The PDK used here is IHP SG13G2 with a modified .lib file: the timing, capacitance and power values were changed, while the .lef, .gds and wire RC files are unchanged. All results below are for the modified .lib, and differ from what the original PDK gives.

`src/rtl/cpu6_bus_pkg.sv`:
```
// Shared types and constants for the CPU6 memory-side bus stage.
package cpu6_bus_pkg;

    typedef enum logic [1:0] {
        ST_IDLE   = 2'd0,
        ST_XLATE  = 2'd1,
        ST_ACCESS = 2'd2,
        ST_DONE   = 2'd3
    } state_t;

    localparam logic [5:0] IO_FRAME_HI = 6'b111111;

    localparam int unsigned WP_BIT    = 7;
    localparam int unsigned FRAME_MSB = 6;
    localparam int unsigned FRAME_LSB = 0;
    localparam int unsigned PAGE_MSB  = 15;
    localparam int unsigned PAGE_LSB  = 11;

    // Frames 7'h7E and 7'h7F are the I/O window.
    function automatic logic is_io_frame(input logic [6:0] frame);
        return frame[6:1] == IO_FRAME_HI;
    endfunction

endpackage

```
`src/rtl/cpu6_mmu_bus_if.sv`:
```
// Core-side request bus, map/context port and physical memory bus of the MMU stage.
interface cpu6_mmu_bus_if;
    logic [15:0] cpu_addr;
    logic [7:0]  cpu_wdata;
    logic        cpu_re;
    logic        cpu_we;
    logic [7:0]  cpu_rdata;
    logic        cpu_busy;
    logic        cpu_done;
    logic        cpu_fault;
    logic        ctx_we;
    logic [1:0]  ctx_wdata;
    logic        map_we;
    logic [6:0]  map_addr;
    logic [7:0]  map_wdata;
    logic [17:0] mem_addr;
    logic [7:0]  mem_wdata;
    logic        mem_re;
    logic        mem_we;
    logic [7:0]  mem_rdata;

    modport master (
        output cpu_addr, cpu_wdata, cpu_re, cpu_we,
        output ctx_we, ctx_wdata, map_we, map_addr, map_wdata,
        output mem_rdata,
        input  cpu_rdata, cpu_busy, cpu_done, cpu_fault,
        input  mem_addr, mem_wdata, mem_re, mem_we
    );

    modport slave (
        input  cpu_addr, cpu_wdata, cpu_re, cpu_we,
        input  ctx_we, ctx_wdata, map_we, map_addr, map_wdata,
        input  mem_rdata,
        output cpu_rdata, cpu_busy, cpu_done, cpu_fault,
        output mem_addr, mem_wdata, mem_re, mem_we
    );
endinterface

```
`src/rtl/cpu6_page_map.sv`:
```
// 128-entry page map: {wp, frame[6:0]} per {ctx, page}, resets to identity, unprotected.
module cpu6_page_map (
    input  logic       clock,
    input  logic       reset,
    input  logic       i_we,
    input  logic [6:0] i_waddr,
    input  logic [7:0] i_wdata,
    input  logic [6:0] i_raddr,
    output logic [7:0] o_rdata
);
    logic [7:0] r_mem [128];

    always_ff @(posedge clock or posedge reset) begin
        if (reset) begin
            for (int unsigned i = 0; i < 128; i++) begin
                r_mem[i] <= {3'b000, 5'(i)};
            end
        end else if (i_we) begin
            r_mem[i_waddr] <= i_wdata;
        end
    end

    // Combinational read returns the pre-write value during a same-cycle write.
    assign o_rdata = r_mem[i_raddr];

endmodule

```
`src/rtl/cpu6_mmu_bus.sv`:
```
// CPU6 MMU bus stage: logical->physical translation, write protect, wait-stated bus cycles.
module cpu6_mmu_bus #(
    parameter int unsigned WAIT_MEM = 1,
    parameter int unsigned WAIT_IO  = 3
) (
    input  logic          clock,
    input  logic          reset,
    cpu6_mmu_bus_if.slave bus
);
    import cpu6_bus_pkg::*;

    state_t      r_state;
    state_t      w_next;
    logic [15:0] r_addr;
    logic [7:0]  r_wdata;
    logic        r_is_write;
    logic [1:0]  r_ctx;
    logic [3:0]  r_cnt;
    logic [17:0] r_mem_addr;
    logic [7:0]  r_mem_wdata;
    logic [7:0]  r_rdata;
    logic        r_fault;

    logic [6:0]  w_map_idx;
    logic [7:0]  w_entry;
    logic [6:0]  w_frame;
    logic        w_accept;
    logic        w_prot;

    assign w_map_idx = {r_ctx, r_addr[PAGE_MSB:PAGE_LSB]};
    assign w_frame   = w_entry[FRAME_MSB:FRAME_LSB];
    assign w_prot    = r_is_write & w_entry[WP_BIT];

    cpu6_page_map u_map (
        .clock   (clock),
        .reset   (reset),
        .i_we    (bus.map_we),
        .i_waddr (bus.map_addr),
        .i_wdata (bus.map_wdata),
        .i_raddr (w_map_idx),
        .o_rdata (w_entry)
    );

    always_ff @(posedge clock or posedge reset) begin
        if (reset) r_state <= ST_IDLE;
        else       r_state <= w_next;
    end

    always_comb begin
        w_next        = r_state;
        w_accept      = 1'b0;
        bus.mem_re    = 1'b0;
        bus.mem_we    = 1'b0;
        bus.cpu_busy  = 1'b1;
        bus.cpu_done  = 1'b0;
        bus.cpu_fault = 1'b0;
        case (r_state)
            ST_IDLE: begin
                bus.cpu_busy = 1'b0;
                if (bus.cpu_re || bus.cpu_we) begin
                    w_accept = 1'b1;
                    w_next   = ST_XLATE;
                end
            end
            ST_XLATE: w_next = w_prot ? ST_DONE : ST_ACCESS;
            ST_ACCESS: begin
                bus.mem_re = ~r_is_write;
                bus.mem_we = r_is_write;
                if (r_cnt == '0) w_next = ST_DONE;
            end
            ST_DONE: begin
                bus.cpu_done  = 1'b1;
                bus.cpu_fault = r_fault;
                w_next        = ST_IDLE;
            end
            default: w_next = ST_IDLE;
        endcase
    end

    always_ff @(posedge clock or posedge reset) begin
        if (reset) begin
            r_addr      <= '0;
            r_wdata     <= '0;
            r_is_write  <= 1'b0;
            r_ctx       <= '0;
            r_cnt       <= '0;
            r_mem_addr  <= '0;
            r_mem_wdata <= '0;
            r_rdata     <= '0;
            r_fault     <= 1'b0;
        end else begin
            if (bus.ctx_we) r_ctx <= bus.ctx_wdata;
            if (w_accept) begin
                r_addr     <= bus.cpu_addr;
                r_wdata    <= bus.cpu_wdata;
                r_is_write <= bus.cpu_we;
                r_fault    <= 1'b0;
            end
            case (r_state)
                ST_XLATE: begin
                    if (w_prot) begin
                        r_fault <= 1'b1;
                    end else begin
                        r_mem_addr  <= {w_frame, r_addr[PAGE_LSB-1:0]};
                        r_mem_wdata <= r_wdata;
                        r_cnt       <= is_io_frame(w_frame) ? 4'(WAIT_IO) : 4'(WAIT_MEM);
                    end
                end
                ST_ACCESS: begin
                    if (r_cnt != '0)      r_cnt   <= r_cnt - 4'd1;
                    else if (!r_is_write) r_rdata <= bus.mem_rdata;
                end
                default: ;
            endcase
        end
    end

    assign bus.mem_addr  = r_mem_addr;
    assign bus.mem_wdata = r_mem_wdata;
    assign bus.cpu_rdata = r_rdata;

endmodule

```
`src/flat_wrapper.sv`:
```
// flat-port wrapper written by rule: the top's interface ports become plain ports
module cpu6_mmu_bus_flat import cpu6_bus_pkg::*;
#(
    parameter int unsigned WAIT_MEM = 1,
    parameter int unsigned WAIT_IO  = 3
)
  (clock, reset, bus_cpu_addr, bus_cpu_wdata, bus_cpu_re, bus_cpu_we, bus_ctx_we, bus_ctx_wdata, bus_map_we, bus_map_addr, bus_map_wdata, bus_mem_rdata, bus_cpu_rdata, bus_cpu_busy, bus_cpu_done, bus_cpu_fault, bus_mem_addr, bus_mem_wdata, bus_mem_re, bus_mem_we);
  cpu6_mmu_bus_if bus_i ();
  input  logic clock;
  input  logic reset;
  input wire logic [$bits(bus_i.cpu_addr)-1:0] bus_cpu_addr;
  input wire logic [$bits(bus_i.cpu_wdata)-1:0] bus_cpu_wdata;
  input wire logic [$bits(bus_i.cpu_re)-1:0] bus_cpu_re;
  input wire logic [$bits(bus_i.cpu_we)-1:0] bus_cpu_we;
  input wire logic [$bits(bus_i.ctx_we)-1:0] bus_ctx_we;
  input wire logic [$bits(bus_i.ctx_wdata)-1:0] bus_ctx_wdata;
  input wire logic [$bits(bus_i.map_we)-1:0] bus_map_we;
  input wire logic [$bits(bus_i.map_addr)-1:0] bus_map_addr;
  input wire logic [$bits(bus_i.map_wdata)-1:0] bus_map_wdata;
  input wire logic [$bits(bus_i.mem_rdata)-1:0] bus_mem_rdata;
  output wire logic [$bits(bus_i.cpu_rdata)-1:0] bus_cpu_rdata;
  output wire logic [$bits(bus_i.cpu_busy)-1:0] bus_cpu_busy;
  output wire logic [$bits(bus_i.cpu_done)-1:0] bus_cpu_done;
  output wire logic [$bits(bus_i.cpu_fault)-1:0] bus_cpu_fault;
  output wire logic [$bits(bus_i.mem_addr)-1:0] bus_mem_addr;
  output wire logic [$bits(bus_i.mem_wdata)-1:0] bus_mem_wdata;
  output wire logic [$bits(bus_i.mem_re)-1:0] bus_mem_re;
  output wire logic [$bits(bus_i.mem_we)-1:0] bus_mem_we;
  assign bus_i.cpu_addr = bus_cpu_addr;
  assign bus_i.cpu_wdata = bus_cpu_wdata;
  assign bus_i.cpu_re = bus_cpu_re;
  assign bus_i.cpu_we = bus_cpu_we;
  assign bus_i.ctx_we = bus_ctx_we;
  assign bus_i.ctx_wdata = bus_ctx_wdata;
  assign bus_i.map_we = bus_map_we;
  assign bus_i.map_addr = bus_map_addr;
  assign bus_i.map_wdata = bus_map_wdata;
  assign bus_i.mem_rdata = bus_mem_rdata;
  assign bus_cpu_rdata = bus_i.cpu_rdata;
  assign bus_cpu_busy = bus_i.cpu_busy;
  assign bus_cpu_done = bus_i.cpu_done;
  assign bus_cpu_fault = bus_i.cpu_fault;
  assign bus_mem_addr = bus_i.mem_addr;
  assign bus_mem_wdata = bus_i.mem_wdata;
  assign bus_mem_re = bus_i.mem_re;
  assign bus_mem_we = bus_i.mem_we;
  cpu6_mmu_bus #(.WAIT_MEM(WAIT_MEM), .WAIT_IO(WAIT_IO)) u_core (.clock(clock), .reset(reset), .bus(bus_i));
endmodule
```
`config.mk`:
```
export PLATFORM = ihp-sg13g2
export DESIGN_NAME = cpu6_mmu_bus_flat
export DESIGN_NICKNAME = d
export VERILOG_FILES = /design/src/rtl/cpu6_bus_pkg.sv /design/src/rtl/cpu6_mmu_bus_if.sv /design/src/rtl/cpu6_page_map.sv /design/src/rtl/cpu6_mmu_bus.sv /design/src/flat_wrapper.sv
export SDC_FILE = /design/constraint.sdc
export NUM_CORES = 2
export LEC_CHECK = 0
export BUFFER_PORTS_ARGS = -buffer_cell sg13g2_buf_2
export CAP_MARGIN = 10
export CORE_MARGIN = 25
export CORE_UTILIZATION = 60
export CTS_CLUSTER_SIZE = 7
export DETAILED_ROUTE_END_ITERATION = 16
export HOLD_SLACK_MARGIN = 0.05
export LIB_FILES = /design/modified/sg13g2_stdcell_typ_1p20V_25C.lib
export PLACE_DENSITY = 0.8
export SLEW_MARGIN = 20
export SYNTH_ARGS = -nofsm -noshare
export SYNTH_HDL_FRONTEND = slang
export SYNTH_SLANG_ARGS = --single-unit
```
`constraint.sdc`:
```
create_clock -name clock -period 59.5 [get_ports clock]
set_clock_uncertainty 0.2 [all_clocks]
set_input_delay 2.975 -clock clock [delete_from_list [all_inputs] [get_ports clock]]
set_output_delay 2.975 -clock clock [all_outputs]
set_load 0.05 [all_outputs]
```
`ihp-sg13g2_excerpts/config.mk`:
```
# From ihp-sg13g2/config.mk (excerpt)
# The design's config.mk overrides what is set with ?=.
export DONT_USE_CELLS += \
sg13g2_lgcp_1 \
sg13g2_sighold \
sg13g2_slgcp_1 \
sg13g2_dfrbp_2
export CORE_MARGIN ?= 17.5
export PLACE_DENSITY ?= 0.65
export MIN_ROUTING_LAYER    ?= Metal2
export MAX_ROUTING_LAYER    ?= Metal5
```
`ihp-sg13g2_excerpts/tech.lef`:
```
# From ihp-sg13g2/lef/sg13g2_tech.lef (excerpt)
LAYER Metal2
  TYPE ROUTING ;
  DIRECTION VERTICAL ;
  PITCH 0.48 ;
  WIDTH 0.20 ;
END Metal2
LAYER Metal3
  TYPE ROUTING ;
  DIRECTION HORIZONTAL ;
  PITCH 0.42 ;
  WIDTH 0.20 ;
END Metal3
LAYER Metal4
  TYPE ROUTING ;
  DIRECTION VERTICAL ;
  PITCH 0.48 ;
  WIDTH 0.20 ;
END Metal4
LAYER Metal5
  TYPE ROUTING ;
  DIRECTION HORIZONTAL ;
  PITCH 0.42 ;
  WIDTH 0.20 ;
END Metal5
# From ihp-sg13g2/lef/sg13g2_stdcell.lef (excerpt)
SITE CoreSite
  CLASS CORE ;
  SIZE 0.48 BY 3.78 ;
END CoreSite
```
`ihp-sg13g2_excerpts/setRC.tcl`:
```
# From ihp-sg13g2/setRC.tcl (excerpt)
# kohm/um and pF/um, for estimates until the routed wires are extracted.
set_layer_rc -layer Metal2 -resistance 2.53519E-03 -capacitance 1.69121E-04
set_layer_rc -layer Metal3 -resistance 1.54329E-03 -capacitance 1.82832E-04
set_layer_rc -layer Metal4 -resistance 6.31424E-04 -capacitance 1.66454E-04
set_layer_rc -layer Metal5 -resistance 6.84051E-04 -capacitance 8.57431E-05
set_wire_rc -signal -resistance 2.07259E-03 -capacitance 1.73072E-04
set_wire_rc -clock -resistance 2.48603E-03 -capacitance 1.44812E-04
```
`ihp-sg13g2_excerpts/modified/cells.lib`:
```
/* modified .lib (not the original values) */
/* Excerpt of the modified library that the flow read. It holds, for a selection of cell families,
   the type with the most instances after synthesis. It also covers part of the worst setup path
   after synthesis. Delay tables are given for some arcs of that path, cut to the rows and columns
   near its slews and loads. Where several tables fit an arc's edges, the slowest sets its delay;
   tables that set no delay on this path are left out. Further tables are examples, with their first
   few index points only. Everything else is left out. */
/* /design/modified/sg13g2_stdcell_typ_1p20V_25C.lib (modified) */
library (sg13g2_stdcell_typ_1p20V_25C) {
  delay_model : table_lookup;
  capacitive_load_unit (1,pf);
  leakage_power_unit : "1pW";
  time_unit : "1ns";
  voltage_unit : "1V";
  nom_voltage : 1.2;
  power_lut_template (POWER_7x7ds1) {
    variable_1 : input_transition_time;
    variable_2 : total_output_net_capacitance;
  }
  lu_table_template (TIMING_DELAY_7x7ds1) {
    variable_1 : input_net_transition;
    variable_2 : total_output_net_capacitance;
  }
  power_lut_template (passive_POWER_7x1ds1) {
    variable_1 : input_transition_time;
  }
  cell (sg13g2_a21oi_1) {
    area : 9.072;
    cell_leakage_power : 115.622;
    pin (Y) {
      direction : "output";
      function : "!((A1*A2)+B1)";
      timing () {
        related_pin : "A1";
        timing_sense : negative_unate;
        timing_type : combinational;
        cell_rise (TIMING_DELAY_7x7ds1) {
          index_1 ("0.0186, 0.0966, 0.174");
          index_2 ("0.001, 0.0234");
          values ( \
            "0.0525394, 0.200147", \
            "0.0813655, 0.236501", \
            "0.097145, 0.267066" \
          );
        }
      }
    }
    pin (A1) {
      direction : "input";
      capacitance : 0.00253169;
      rise_capacitance : 0.00250817;
      fall_capacitance : 0.00255521;
    }
    pin (A2) {
      direction : "input";
      capacitance : 0.00256157;
      rise_capacitance : 0.00260049;
      fall_capacitance : 0.00252265;
    }
    pin (B1) {
      direction : "input";
      capacitance : 0.00241776;
      rise_capacitance : 0.00247699;
      fall_capacitance : 0.00235854;
    }
  }
  cell (sg13g2_and2_1) {
    area : 9.072;
    cell_leakage_power : 144.491;
    pin (X) {
      direction : "output";
      function : "(A*B)";
      timing () {
        related_pin : "B";
        timing_sense : positive_unate;
        timing_type : combinational;
        cell_rise (TIMING_DELAY_7x7ds1) {
          index_1 ("0.0186, 0.0966, 0.174");
          index_2 ("0.001, 0.0234, 0.039");
          values ( \
            "0.116926, 0.230517, 0.30244", \
            "0.16794, 0.282833, 0.354849", \
            "0.202719, 0.319588, 0.391698" \
          );
        }
      }
    }
    pin (A) {
      direction : "input";
      capacitance : 0.0019832;
      rise_capacitance : 0.00198461;
      fall_capacitance : 0.00198178;
    }
    pin (B) {
      direction : "input";
      capacitance : 0.00197817;
      rise_capacitance : 0.00201981;
      fall_capacitance : 0.00193654;
    }
  }
  cell (sg13g2_buf_1) {
    area : 7.2576;
    cell_leakage_power : 65.087;
    pin (X) {
      direction : "output";
      function : "A";
      timing () {
        related_pin : "A";
        timing_sense : positive_unate;
        timing_type : combinational;
        cell_rise (TIMING_DELAY_7x7ds1) {
          index_1 ("0.0186, 0.0966");
          index_2 ("0.001, 0.0234");
          values ( \
            "0.0700783, 0.162594", \
            "0.116994, 0.210411" \
          );
        }
      }
    }
    pin (A) {
      direction : "input";
      capacitance : 0.00239919;
      rise_capacitance : 0.00243029;
      fall_capacitance : 0.00236809;
    }
  }
  cell (sg13g2_dfrbpq_1) {
    area : 48.9888;
    cell_leakage_power : 490.095;
    pin (Q) {
      direction : "output";
      function : "IQ";
      timing () {
        related_pin : "CLK";
        timing_sense : non_unate;
        timing_type : rising_edge;
        cell_rise (TIMING_DELAY_7x7ds1) {
          index_1 ("0.0186, 0.0966, 0.174");
          index_2 ("0.001, 0.0234");
          values ( \
            "0.223526, 0.316825", \
            "0.277253, 0.371374", \
            "0.313959, 0.407907" \
          );
        }
      }
    }
    pin (CLK) {
      direction : "input";
      capacitance : 0.00276968;
      rise_capacitance : 0.00296935;
      fall_capacitance : 0.00253673;
      internal_power () {
        rise_power (passive_POWER_7x1ds1) {
          index_1 ("0.0186, 0.0966, 0.174");
          values ( \
            "0.00706995, 0.00682272, 0.00683962" \
          );
        }
      }
    }
    pin (D) {
      direction : "input";
      capacitance : 0.00141962;
      rise_capacitance : 0.00140953;
      fall_capacitance : 0.00142972;
    }
    pin (RESET_B) {
      direction : "input";
      capacitance : 0.00508666;
      rise_capacitance : 0.00509659;
      fall_capacitance : 0.00507838;
    }
    ff (IQ,IQN) {
      clear : "RESET_B'";
      clocked_on : "CLK";
      next_state : "D";
    }
  }
  cell (sg13g2_inv_1) {
    area : 5.4432;
    cell_leakage_power : 62.3732;
    pin (Y) {
      direction : "output";
      function : "!(A)";
      timing () {
        related_pin : "A";
        timing_sense : negative_unate;
        timing_type : combinational;
        cell_rise (TIMING_DELAY_7x7ds1) {
          index_1 ("0.0186, 0.0966");
          index_2 ("0.001, 0.0234");
          values ( \
            "0.0222099, 0.0916887", \
            "0.0430201, 0.137569" \
          );
        }
      }
    }
    pin (A) {
      direction : "input";
      capacitance : 0.00246601;
      rise_capacitance : 0.00251051;
      fall_capacitance : 0.00242151;
    }
  }
  cell (sg13g2_mux2_1) {
    area : 18.144;
    cell_leakage_power : 179.827;
    pin (X) {
      direction : "output";
      function : "(!S*A0)+(S*A1)";
      timing () {
        related_pin : "S";
        timing_sense : negative_unate;
        timing_type : combinational;
        when : "(A0 * !A1)";
        cell_fall (TIMING_DELAY_7x7ds1) {
          index_1 ("0.0966, 0.174, 0.3294");
          index_2 ("0.001, 0.0234");
          values ( \
            "0.185751, 0.257037", \
            "0.208727, 0.279885", \
            "0.241685, 0.312944" \
          );
        }
      }
      internal_power () {
        related_pin : "S";
        rise_power (POWER_7x7ds1) {
          index_1 ("0.0186, 0.0966, 0.174");
          index_2 ("0.001, 0.0234, 0.039");
          values ( \
            "0.0058999, 0.00614729, 0.00616517", \
            "0.00584053, 0.00607537, 0.00611333", \
            "0.00582025, 0.00600907, 0.00604911" \
          );
        }
      }
    }
    pin (A0) {
      direction : "input";
      capacitance : 0.00289177;
      rise_capacitance : 0.00293593;
      fall_capacitance : 0.0028476;
    }
    pin (A1) {
      direction : "input";
      capacitance : 0.00299999;
      rise_capacitance : 0.00304398;
      fall_capacitance : 0.00295601;
    }
    pin (S) {
      direction : "input";
      capacitance : 0.00525232;
      rise_capacitance : 0.00530045;
      fall_capacitance : 0.00520419;
    }
  }
  cell (sg13g2_nand2_1) {
    area : 7.2576;
    cell_leakage_power : 51.9972;
    pin (Y) {
      direction : "output";
      function : "!(A*B)";
      internal_power () {
        related_pin : "B";
        rise_power (POWER_7x7ds1) {
          index_1 ("0.0186, 0.0966, 0.174");
          index_2 ("0.001, 0.0234");
          values ( \
            "0.0012468, 0.0013411", \
            "0.00114929, 0.00125409", \
            "0.00122365, 0.00121467" \
          );
        }
      }
    }
    pin (A) {
      direction : "input";
      capacitance : 0.00210673;
      rise_capacitance : 0.00213718;
      fall_capacitance : 0.00207628;
    }
    pin (B) {
      direction : "input";
      capacitance : 0.00217403;
      rise_capacitance : 0.0022601;
      fall_capacitance : 0.00208795;
    }
  }
  cell (sg13g2_nand2b_1) {
    area : 9.072;
    pin (Y) {
      direction : "output";
      function : "!(!A_N*B)";
      timing () {
        related_pin : "A_N";
        timing_sense : positive_unate;
        timing_type : combinational;
        cell_fall (TIMING_DELAY_7x7ds1) {
          index_1 ("0.0186, 0.0966");
          index_2 ("0.001, 0.0234");
          values ( \
            "0.0582648, 0.147578", \
            "0.088218, 0.178083" \
          );
        }
      }
    }
    pin (A_N) {
      direction : "input";
      capacitance : 0.00163679;
      rise_capacitance : 0.00165863;
      fall_capacitance : 0.00161495;
    }
    pin (B) {
      direction : "input";
      capacitance : 0.00220852;
      rise_capacitance : 0.00229491;
      fall_capacitance : 0.00212214;
    }
  }
  cell (sg13g2_nor2_1) {
    area : 7.2576;
    cell_leakage_power : 83.7527;
    pin (Y) {
      direction : "output";
      function : "!(A+B)";
      timing () {
        related_pin : "A";
        timing_sense : negative_unate;
        timing_type : combinational;
        cell_rise (TIMING_DELAY_7x7ds1) {
          index_1 ("0.0186, 0.0966");
          index_2 ("0.001, 0.0234, 0.039");
          values ( \
            "0.0457232, 0.18848, 0.286339", \
            "0.0715156, 0.222404, 0.320592" \
          );
        }
      }
    }
    pin (A) {
      direction : "input";
      capacitance : 0.00270621;
      rise_capacitance : 0.00268084;
      fall_capacitance : 0.00273157;
    }
    pin (B) {
      direction : "input";
      capacitance : 0.00259796;
      rise_capacitance : 0.00266357;
      fall_capacitance : 0.00253235;
    }
  }
  cell (sg13g2_o21ai_1) {
    area : 9.072;
    cell_leakage_power : 77.2504;
    pin (Y) {
      direction : "output";
      function : "!((A1+A2)*B1)";
      timing () {
        related_pin : "A1";
        timing_sense : negative_unate;
        timing_type : combinational;
        cell_rise (TIMING_DELAY_7x7ds1) {
          index_1 ("0.0186, 0.0966, 0.174");
          index_2 ("0.001, 0.0234, 0.039");
          values ( \
            "0.0768677, 0.257171, 0.380632", \
            "0.109651, 0.294437, 0.418223", \
            "0.130967, 0.32633, 0.450569" \
          );
        }
      }
    }
    pin (A1) {
      direction : "input";
      capacitance : 0.00306811;
      rise_capacitance : 0.0031524;
      fall_capacitance : 0.00298382;
    }
    pin (A2) {
      direction : "input";
      capacitance : 0.00303995;
      rise_capacitance : 0.00321006;
      fall_capacitance : 0.00286983;
    }
    pin (B1) {
      direction : "input";
      capacitance : 0.00292076;
      rise_capacitance : 0.00300265;
      fall_capacitance : 0.00283887;
    }
  }
  cell (sg13g2_or2_1) {
    area : 9.072;
    cell_leakage_power : 96.5118;
    pin (X) {
      direction : "output";
      function : "(A+B)";
      timing () {
        related_pin : "A";
        timing_sense : positive_unate;
        timing_type : combinational;
        cell_rise (TIMING_DELAY_7x7ds1) {
          index_1 ("0.0186, 0.0966, 0.174");
          index_2 ("0.001, 0.0234");
          values ( \
            "0.079477, 0.172501", \
            "0.131878, 0.225639", \
            "0.165671, 0.260658" \
          );
        }
      }
    }
    pin (A) {
      direction : "input";
      capacitance : 0.00199969;
      rise_capacitance : 0.00199203;
      fall_capacitance : 0.00200733;
    }
    pin (B) {
      direction : "input";
      capacitance : 0.00186067;
      rise_capacitance : 0.00190266;
      fall_capacitance : 0.00181867;
    }
  }
}
```
(results with the modified .lib)
## Word-level counts from Yosys, hierarchy flattened

Index checks and enable logic that the tools add are counted.

| operators by class | value |
|---|---|
| $add $sub $neg | 1 |
| $lt $le $gt $ge | 3 |
| equal/unequal tests | 8 |
| multiplexer cells | 24 |
| bitwise operators | 6 |
| reductions and logical operators | 10 |

Operators by type and width:

| kind | number |
|---|---|
| $bwmux 1024 | 1 |
| $bmux 8 s7 | 1 |
| $demux 8 s7 | 1 |
| $mux 8 | 3 |
| $ge 8x8->1 const B | 2 |
| $not 7->8 | 2 |
| $mux 1 | 11 |
| $lt 8x1->1 const B | 1 |
| $mux 4 | 2 |
| $pmux 2 s4 | 1 |
| $pmux 4 s2 | 1 |
| $eq 6x6->1 const B | 1 |
| $mux 2 | 3 |
| $ne 2x1->1 const B | 3 |
| $reduce_and 3->1 | 2 |
| $eq 2x2->1 const B | 2 |
| $logic_not 4->1 | 1 |
| $reduce_and 2->1 | 2 |
| $reduce_bool 4->1 | 1 |
| $sub 4x1->4 const B | 1 |
| $not 1->1 | 3 |
| $eq 2x1->1 const B | 1 |
| $logic_not 2->1 | 1 |
| $ne 2x2->1 const B | 1 |
| 4 further kinds | 4 |

| storage, ports and cells | value |
|---|---|
| register bits after elaboration | 1092 |

## Depth between registers and ports, before layout

| logic depth | value |
|---|---|
| word-level depth | 8 |
| gate-level depth with buffers | 14 |
| depth with buffers taken out | 9 |

## Modules after synthesis

A second synthesis with hierarchy kept.

| unflattened totals | value |
|---|---|
| cells, all modules | 3832 |
| area, all modules | 94335.4 um^2 |

By module, submodules not included:

| module | times used | cells an instance | area an instance (um^2) |
|---|---|---|---|
| cpu6_page_map | 1 | 3657 | 89385.7 |
| cpu6_mmu_bus | 1 | 175 | 4949.6 |

## Worst setup path before layout

Ideal clock, no wire load.

| path | value |
|---|---|
| path kind | input port to flip-flop |
| start point | input port bus_map_addr[3] |
| end point | register u_core.u_map.r_mem[355] (netlist bit) |
| library setup time | 0.177 ns |
| arrival | 4.149 ns |
| data required time | 59.123 ns |
| path slack | 54.974 ns |
| cell stages on the path | 9 |
| cells stage by stage | buf_1 nand2b_1 buf_1 nor2_1 buf_2 and2_1 buf_1 buf_2 mux2_1 |

| on the way | value |
|---|---|
| word-level cells in the longest chain between the ends | 6 |
| elaborated cells on any way between the ends | 7 |

Ends and longest elaborated chain:

| what | RTL line | RTL |
|---|---|---|
| from (decl) | flat_wrapper.sv:18 | `input wire logic [$bits(bus_i.map_addr)-1:0] bus_map_addr;` |
| $not 7->8 (not written as such) (*) | cpu6_page_map.sv:19 | `r_mem[i_waddr] <= i_wdata;` |
| $ge 8x8->1 (not written as such) or $lt 8x1->1 (tied branches) | cpu6_page_map.sv:19 |  |
| $logic_and 1x1->1 (not written as such) | cpu6_page_map.sv:19 |  |
| $mux 8 (not written as such) | cpu6_page_map.sv:19 |  |
| $demux 8 s7 (*) | cpu6_page_map.sv:19 |  |
| $bwmux 1024 (*) | cpu6_page_map.sv:19 |  |
| to (signal, indexed assignment) | cpu6_page_map.sv:16 | `r_mem[i] <= {3'b000, 5'(i)};` |
| to (signal, indexed assignment) | cpu6_page_map.sv:19 |  |
| to (decl) | cpu6_page_map.sv:11 | `logic [7:0] r_mem [128];` |

Every way passes the cells marked *; elsewhere a longest branch is shown, timed or not.
A chain may end at the register's enable or synchronous reset.

## Use of the excerpt's cells after synthesis

Cells by type:

| cell type | number | area (um^2) |
|---|---|---|
| dfrbpq_1 | 1092 | 53495.8 |
| mux2_1 | 735 | 13335.8 |
| nand2_1 | 576 | 4180.4 |
| o21ai_1 | 449 | 4073.3 |
| buf_1 | 221 | 1603.9 |
| inv_1 | 79 | 430.0 |
| nor2_1 | 61 | 442.7 |
| a21oi_1 | 54 | 489.9 |
| nand2b_1 | 39 | 353.8 |
| and2_1 | 14 | 127.0 |
| or2_1 | 6 | 54.4 |
| other types (22) | 634 | 15307.0 |
| total | 3960 | 93894.1 |

## Slew, load and delay along the worst setup path after synthesis

Ideal clock, no wire load.

| start of the path | value |
|---|---|
| path kind | input port to flip-flop |
| arrival at the input port | 2.9750 ns |

Arcs:

| cell type | arc | edge in and out | slew at the input (ns) | fanout | output load (pF) | cell delay (ns) |
|---|---|---|---|---|---|---|
| buf_1 | A -> X | fall -> fall | 0.0000 | 7 | 0.0166 | 0.1173 |
| nand2b_1 | A_N -> Y | fall -> fall | 0.0843 | 1 | 0.0024 | 0.0890 |
| buf_1 | A -> X | fall -> fall | 0.0359 | 4 | 0.0107 | 0.1185 |
| nor2_1 | A -> Y | fall -> rise | 0.0607 | 1 | 0.0028 | 0.0716 |
| buf_2 | A -> X | rise -> rise | 0.0547 | 8 | 0.0170 | 0.1383 |
| and2_1 | B -> X | rise -> rise | 0.0666 | 1 | 0.0024 | 0.1556 |
| buf_1 | A -> X | rise -> rise | 0.0446 | 2 | 0.0055 | 0.1043 |
| buf_2 | A -> X | rise -> rise | 0.0473 | 10 | 0.0398 | 0.1828 |
| mux2_1 | S -> X | rise -> fall | 0.1281 | 1 | 0.0014 | 0.1965 |

| at the end point | value |
|---|---|
| arrival | 4.1488 ns |
| data required time | 59.1228 ns |
| path slack | 54.9739 ns |

(results with the modified .lib)
==> metrics.md <==
| Metric | Value |
|---|---|
| Status | finished, violations left |
| Violated checks | fanout limit |
| Max transition margin | 0.5581 |
| Antenna violations before repair | 0 |
| Vias | around 34000 |
| Crit Path Max Fanout | 8 |
| TritonCTS clock tree | built |
| P&R area growth vs syn | 9.789% |
| Lkg Pwr | 4276 nW |
| Worst skew pair latency | around 0.63 ns |
| Final wirelength | between 150000 and 200000 um |
| Number of CTS-inserted buffers | a little over 200 |
| Data arrival time of the worst path | about 6.1 ns |
| Fin Hold WS | roughly 0.17 ns |
| Drc violations | 0 |
| Synthesized net count | ~4000 |
| Pwr per Cell Area | between 15 and 20 mW/mm^2 |
| Top_reg_cell synth | dfrbpq_1 |
| Total core area | between 0.15 and 0.2 mm^2 |
| Switch Pwr | ~0.00050 W |
| Fin crit period | around 6 ns |
| Maxcap violations | 0 |
| Clock transition at path regs | around 0.03 ns |
| Post-CTS sizing | 0 |
| Clock Sinks | roughly 1100 |
| Hold buffers post-CTS | 0 |
| WP data required | 59.64 ns |
| Top cells by area, synth | dfrbpq_1, mux2_1, mux4_1 |
| Max-fanout violation count | 1 |
| Diodes inserted | 0 |
| # setup viols final | 0 |
| Largest net degree at the start of global routing | 17 |
| Seq pwr share | 0.410 |
| Setup TNS | 0 ns |
| Yosys top cell by area | dfrbpq_1 |
| Drt initial violations | 2505 |
| Post-CTS Setup Bufs | 0 |
| Most frequent cell after synthesis | dfrbpq_1 |
| Num rows | ~100 |
| DR WL/cell | between 40 and 50 um |
| Period Utilization, post-route | 0.1009 |
| Synth warnings | 1 |
| Flop2flop setup slack | between 50 and 60 ns |
| Post-synth top cells | dfrbpq_1, mux2_1, nand2_1 |
| Fmax | about 170 MHz |
| Die span in y | about 450 um |
| Die area | around 0.20 mm^2 |
| Critical path capture point type | asynchronous set/reset pin |
| Top-area cell type share of the netlist area | 0.5697 |
| RSZ-0062 raised after global routing | no |
| Clock Path Buffers | 4 |
| Setup ws final | between 50 and 60 ns |
| Clock Tree Root | buf_16 |
| Initial Utilization | 0.6046 |
| Final Slew Violations | 0 |
| Sw frac | 0.2819 |
| Vias in the first global route | between 30000 and 40000 |
| Worst-Margin Slew | roughly 1.1 ns |
| Total track usage | 0.1195 |
| Peak supply drop | 0.5866 mV |
| Critical path type | in2async |
| I/O Buffers | 93 |
| Layout Nets | between 4000 and 5000 |
| Seq/Total Area, Yosys | 0.5697 |
| Die width | 445.6 um |
| Ports | 94 |
| Antenna viol nets, final | 0 |
| GP Congestion | 0.5158 |
| HPWL Detailed | around 130000 um |
| DRT Pass-1 Iters | 7 |
| P_int | about 0.0013 W |
| CTS H-tree depth | 5 |
| Critical Path Start Type | input port |
| First-pass GRT wire length | about 280000 um |
| Vias per inst | about 7.6 |
| Overflow after GRT | 0 |
| Post-Syn Area per Cell | 23.71 um^2 |
| Worst slack at placement | about 53 ns |
| Final Hold Vio Count | 0 |
| Comb power frac | 0.231 |
| Cell variety after synth | 33 |
| Hold Path Class | reg2reg |
| #FFs+latches synth | roughly 1100 |
| Cell count after synthesis | approximately 4000 |
| TAP cells | 0 |
| Mapped cell area | 0.09390 mm^2 |
| Fraction of final layout cells with drive strength greater than 1 | 0.06953 |
| Clock power share | 0.359 |
## per-stage QoR
stage | cell area (um^2) | utilization | total power, W | std cells
finish | 103100 | 0.6638 | 0.001781 | 4430
CTS | 103100 | 0.6638 | 0.001775 | 4430
global route | 103100 | 0.6638 | 0.001833 | 4430
floorplan | 93900 | - | 0.001113 | 3960
detailed placement | 93610 | 0.6028 | 0.001140 | 4221
global placement | 93610 | 0.6028 | 0.001134 | 4221
## state kept, by name, indices dropped and copies added (netlist names)
name,count
u_core.r_wdata,8
u_core.bus.cpu_rdata,8
u_core.r_fault,1
u_core.r_ctx,2
u_core.r_addr,16
u_core.r_state,2
u_core.u_map.r_mem,1024
u_core.bus.mem_wdata,8
u_core.r_is_write,1
u_core.bus.mem_addr,18
u_core.r_cnt,4
## worst max-delay path, stage by stage
cell and delay [ns]:
buf_2 0.08, inv_1 0.17, buf_1 0.36, buf_1 0.38, buf_1 0.40, buf_1 0.39
buf_1 0.33, buf_1 0.32, buf_1 0.37, buf_1 0.38
## cell type report
cell class / count / area (um^2)
repair buffers: 717 / 5372
flip-flops and latches: 1092 / 53500
clock buffers: 209 / 9480
fillers: 6293 / 52210
multi-input cells: 2333 / 34310
inverters: 79 / 430.0
## power by group through the flow
stage	logic, W	clock network, W	registers, W
2_1_floorplan	0.000324	0	0.000789
3_3_place_gp	0.000400	0	0.000735
3_5_place_dp	0.000404	0	0.000737
4_1_cts	0.000409	0.000635	0.000731
5_1_grt	0.000434	0.000662	0.000736
6_report	0.000411	0.000639	0.000731
## path summary, 6_finish.rpt
check | startpoint | endpoint | depth (start not counted)
max | reset | u_core.u_map.r_mem[718] | 10
min | u_core.u_map.r_mem[304] | u_core.u_map.r_mem[304] | 2
max reg2reg | u_core.r_addr[11] | u_core.r_cnt[1] | 14
min reg2reg | u_core.u_map.r_mem[304] | u_core.u_map.r_mem[304] | 2
max in group clock | u_core.r_addr[11] | u_core.r_cnt[1] | 14
min in group asynchronous | reset | u_core.u_map.r_mem[959] | 3
## cells by family after synthesis
logic type / Yosys count / synth area share
DFF: 1092 / 0.5697
AOI/OAI and AO/OA: 552 / 0.05504
muxes: 989 / 0.2451
buffers and inverters: 535 / 0.06487
and+or+nand+nor: 792 / 0.06524
## cells in the final DEF (no fill, tap or decap), types with 2 or more instances in the layout
cell      instances
or2_1             6
nor2b_1          26
nand3b_1          2
nand3_1          28
a221oi_1         18
buf_16          209
or4_1             3
nor2_1           61
a21o_1            2
a21oi_1          54
nor2_2            2
nor4_1            6
nor3_1           15
nor3_2            2
dfrbpq_1       1092
nand4_1           4
buf_1           624
and4_1            5
a22oi_1          28
o21ai_1         449
nand2_1         576
inv_1            79
mux4_1          254
and2_1           14
nand2b_1         39
buf_2            93
mux2_1          735
## routing by layer
metal	GRT usage	wire (um)	up-vias	share of wire
Metal1	-	-	16050	-
Metal2	0.2840	90760	16230	0.49
Metal3	0.1932	83580	1246	0.45
Metal4	0.007525	10510	60	0.056
Metal5	0.002038	1243	-	0.0067
(Power assumes the default switching activity.)
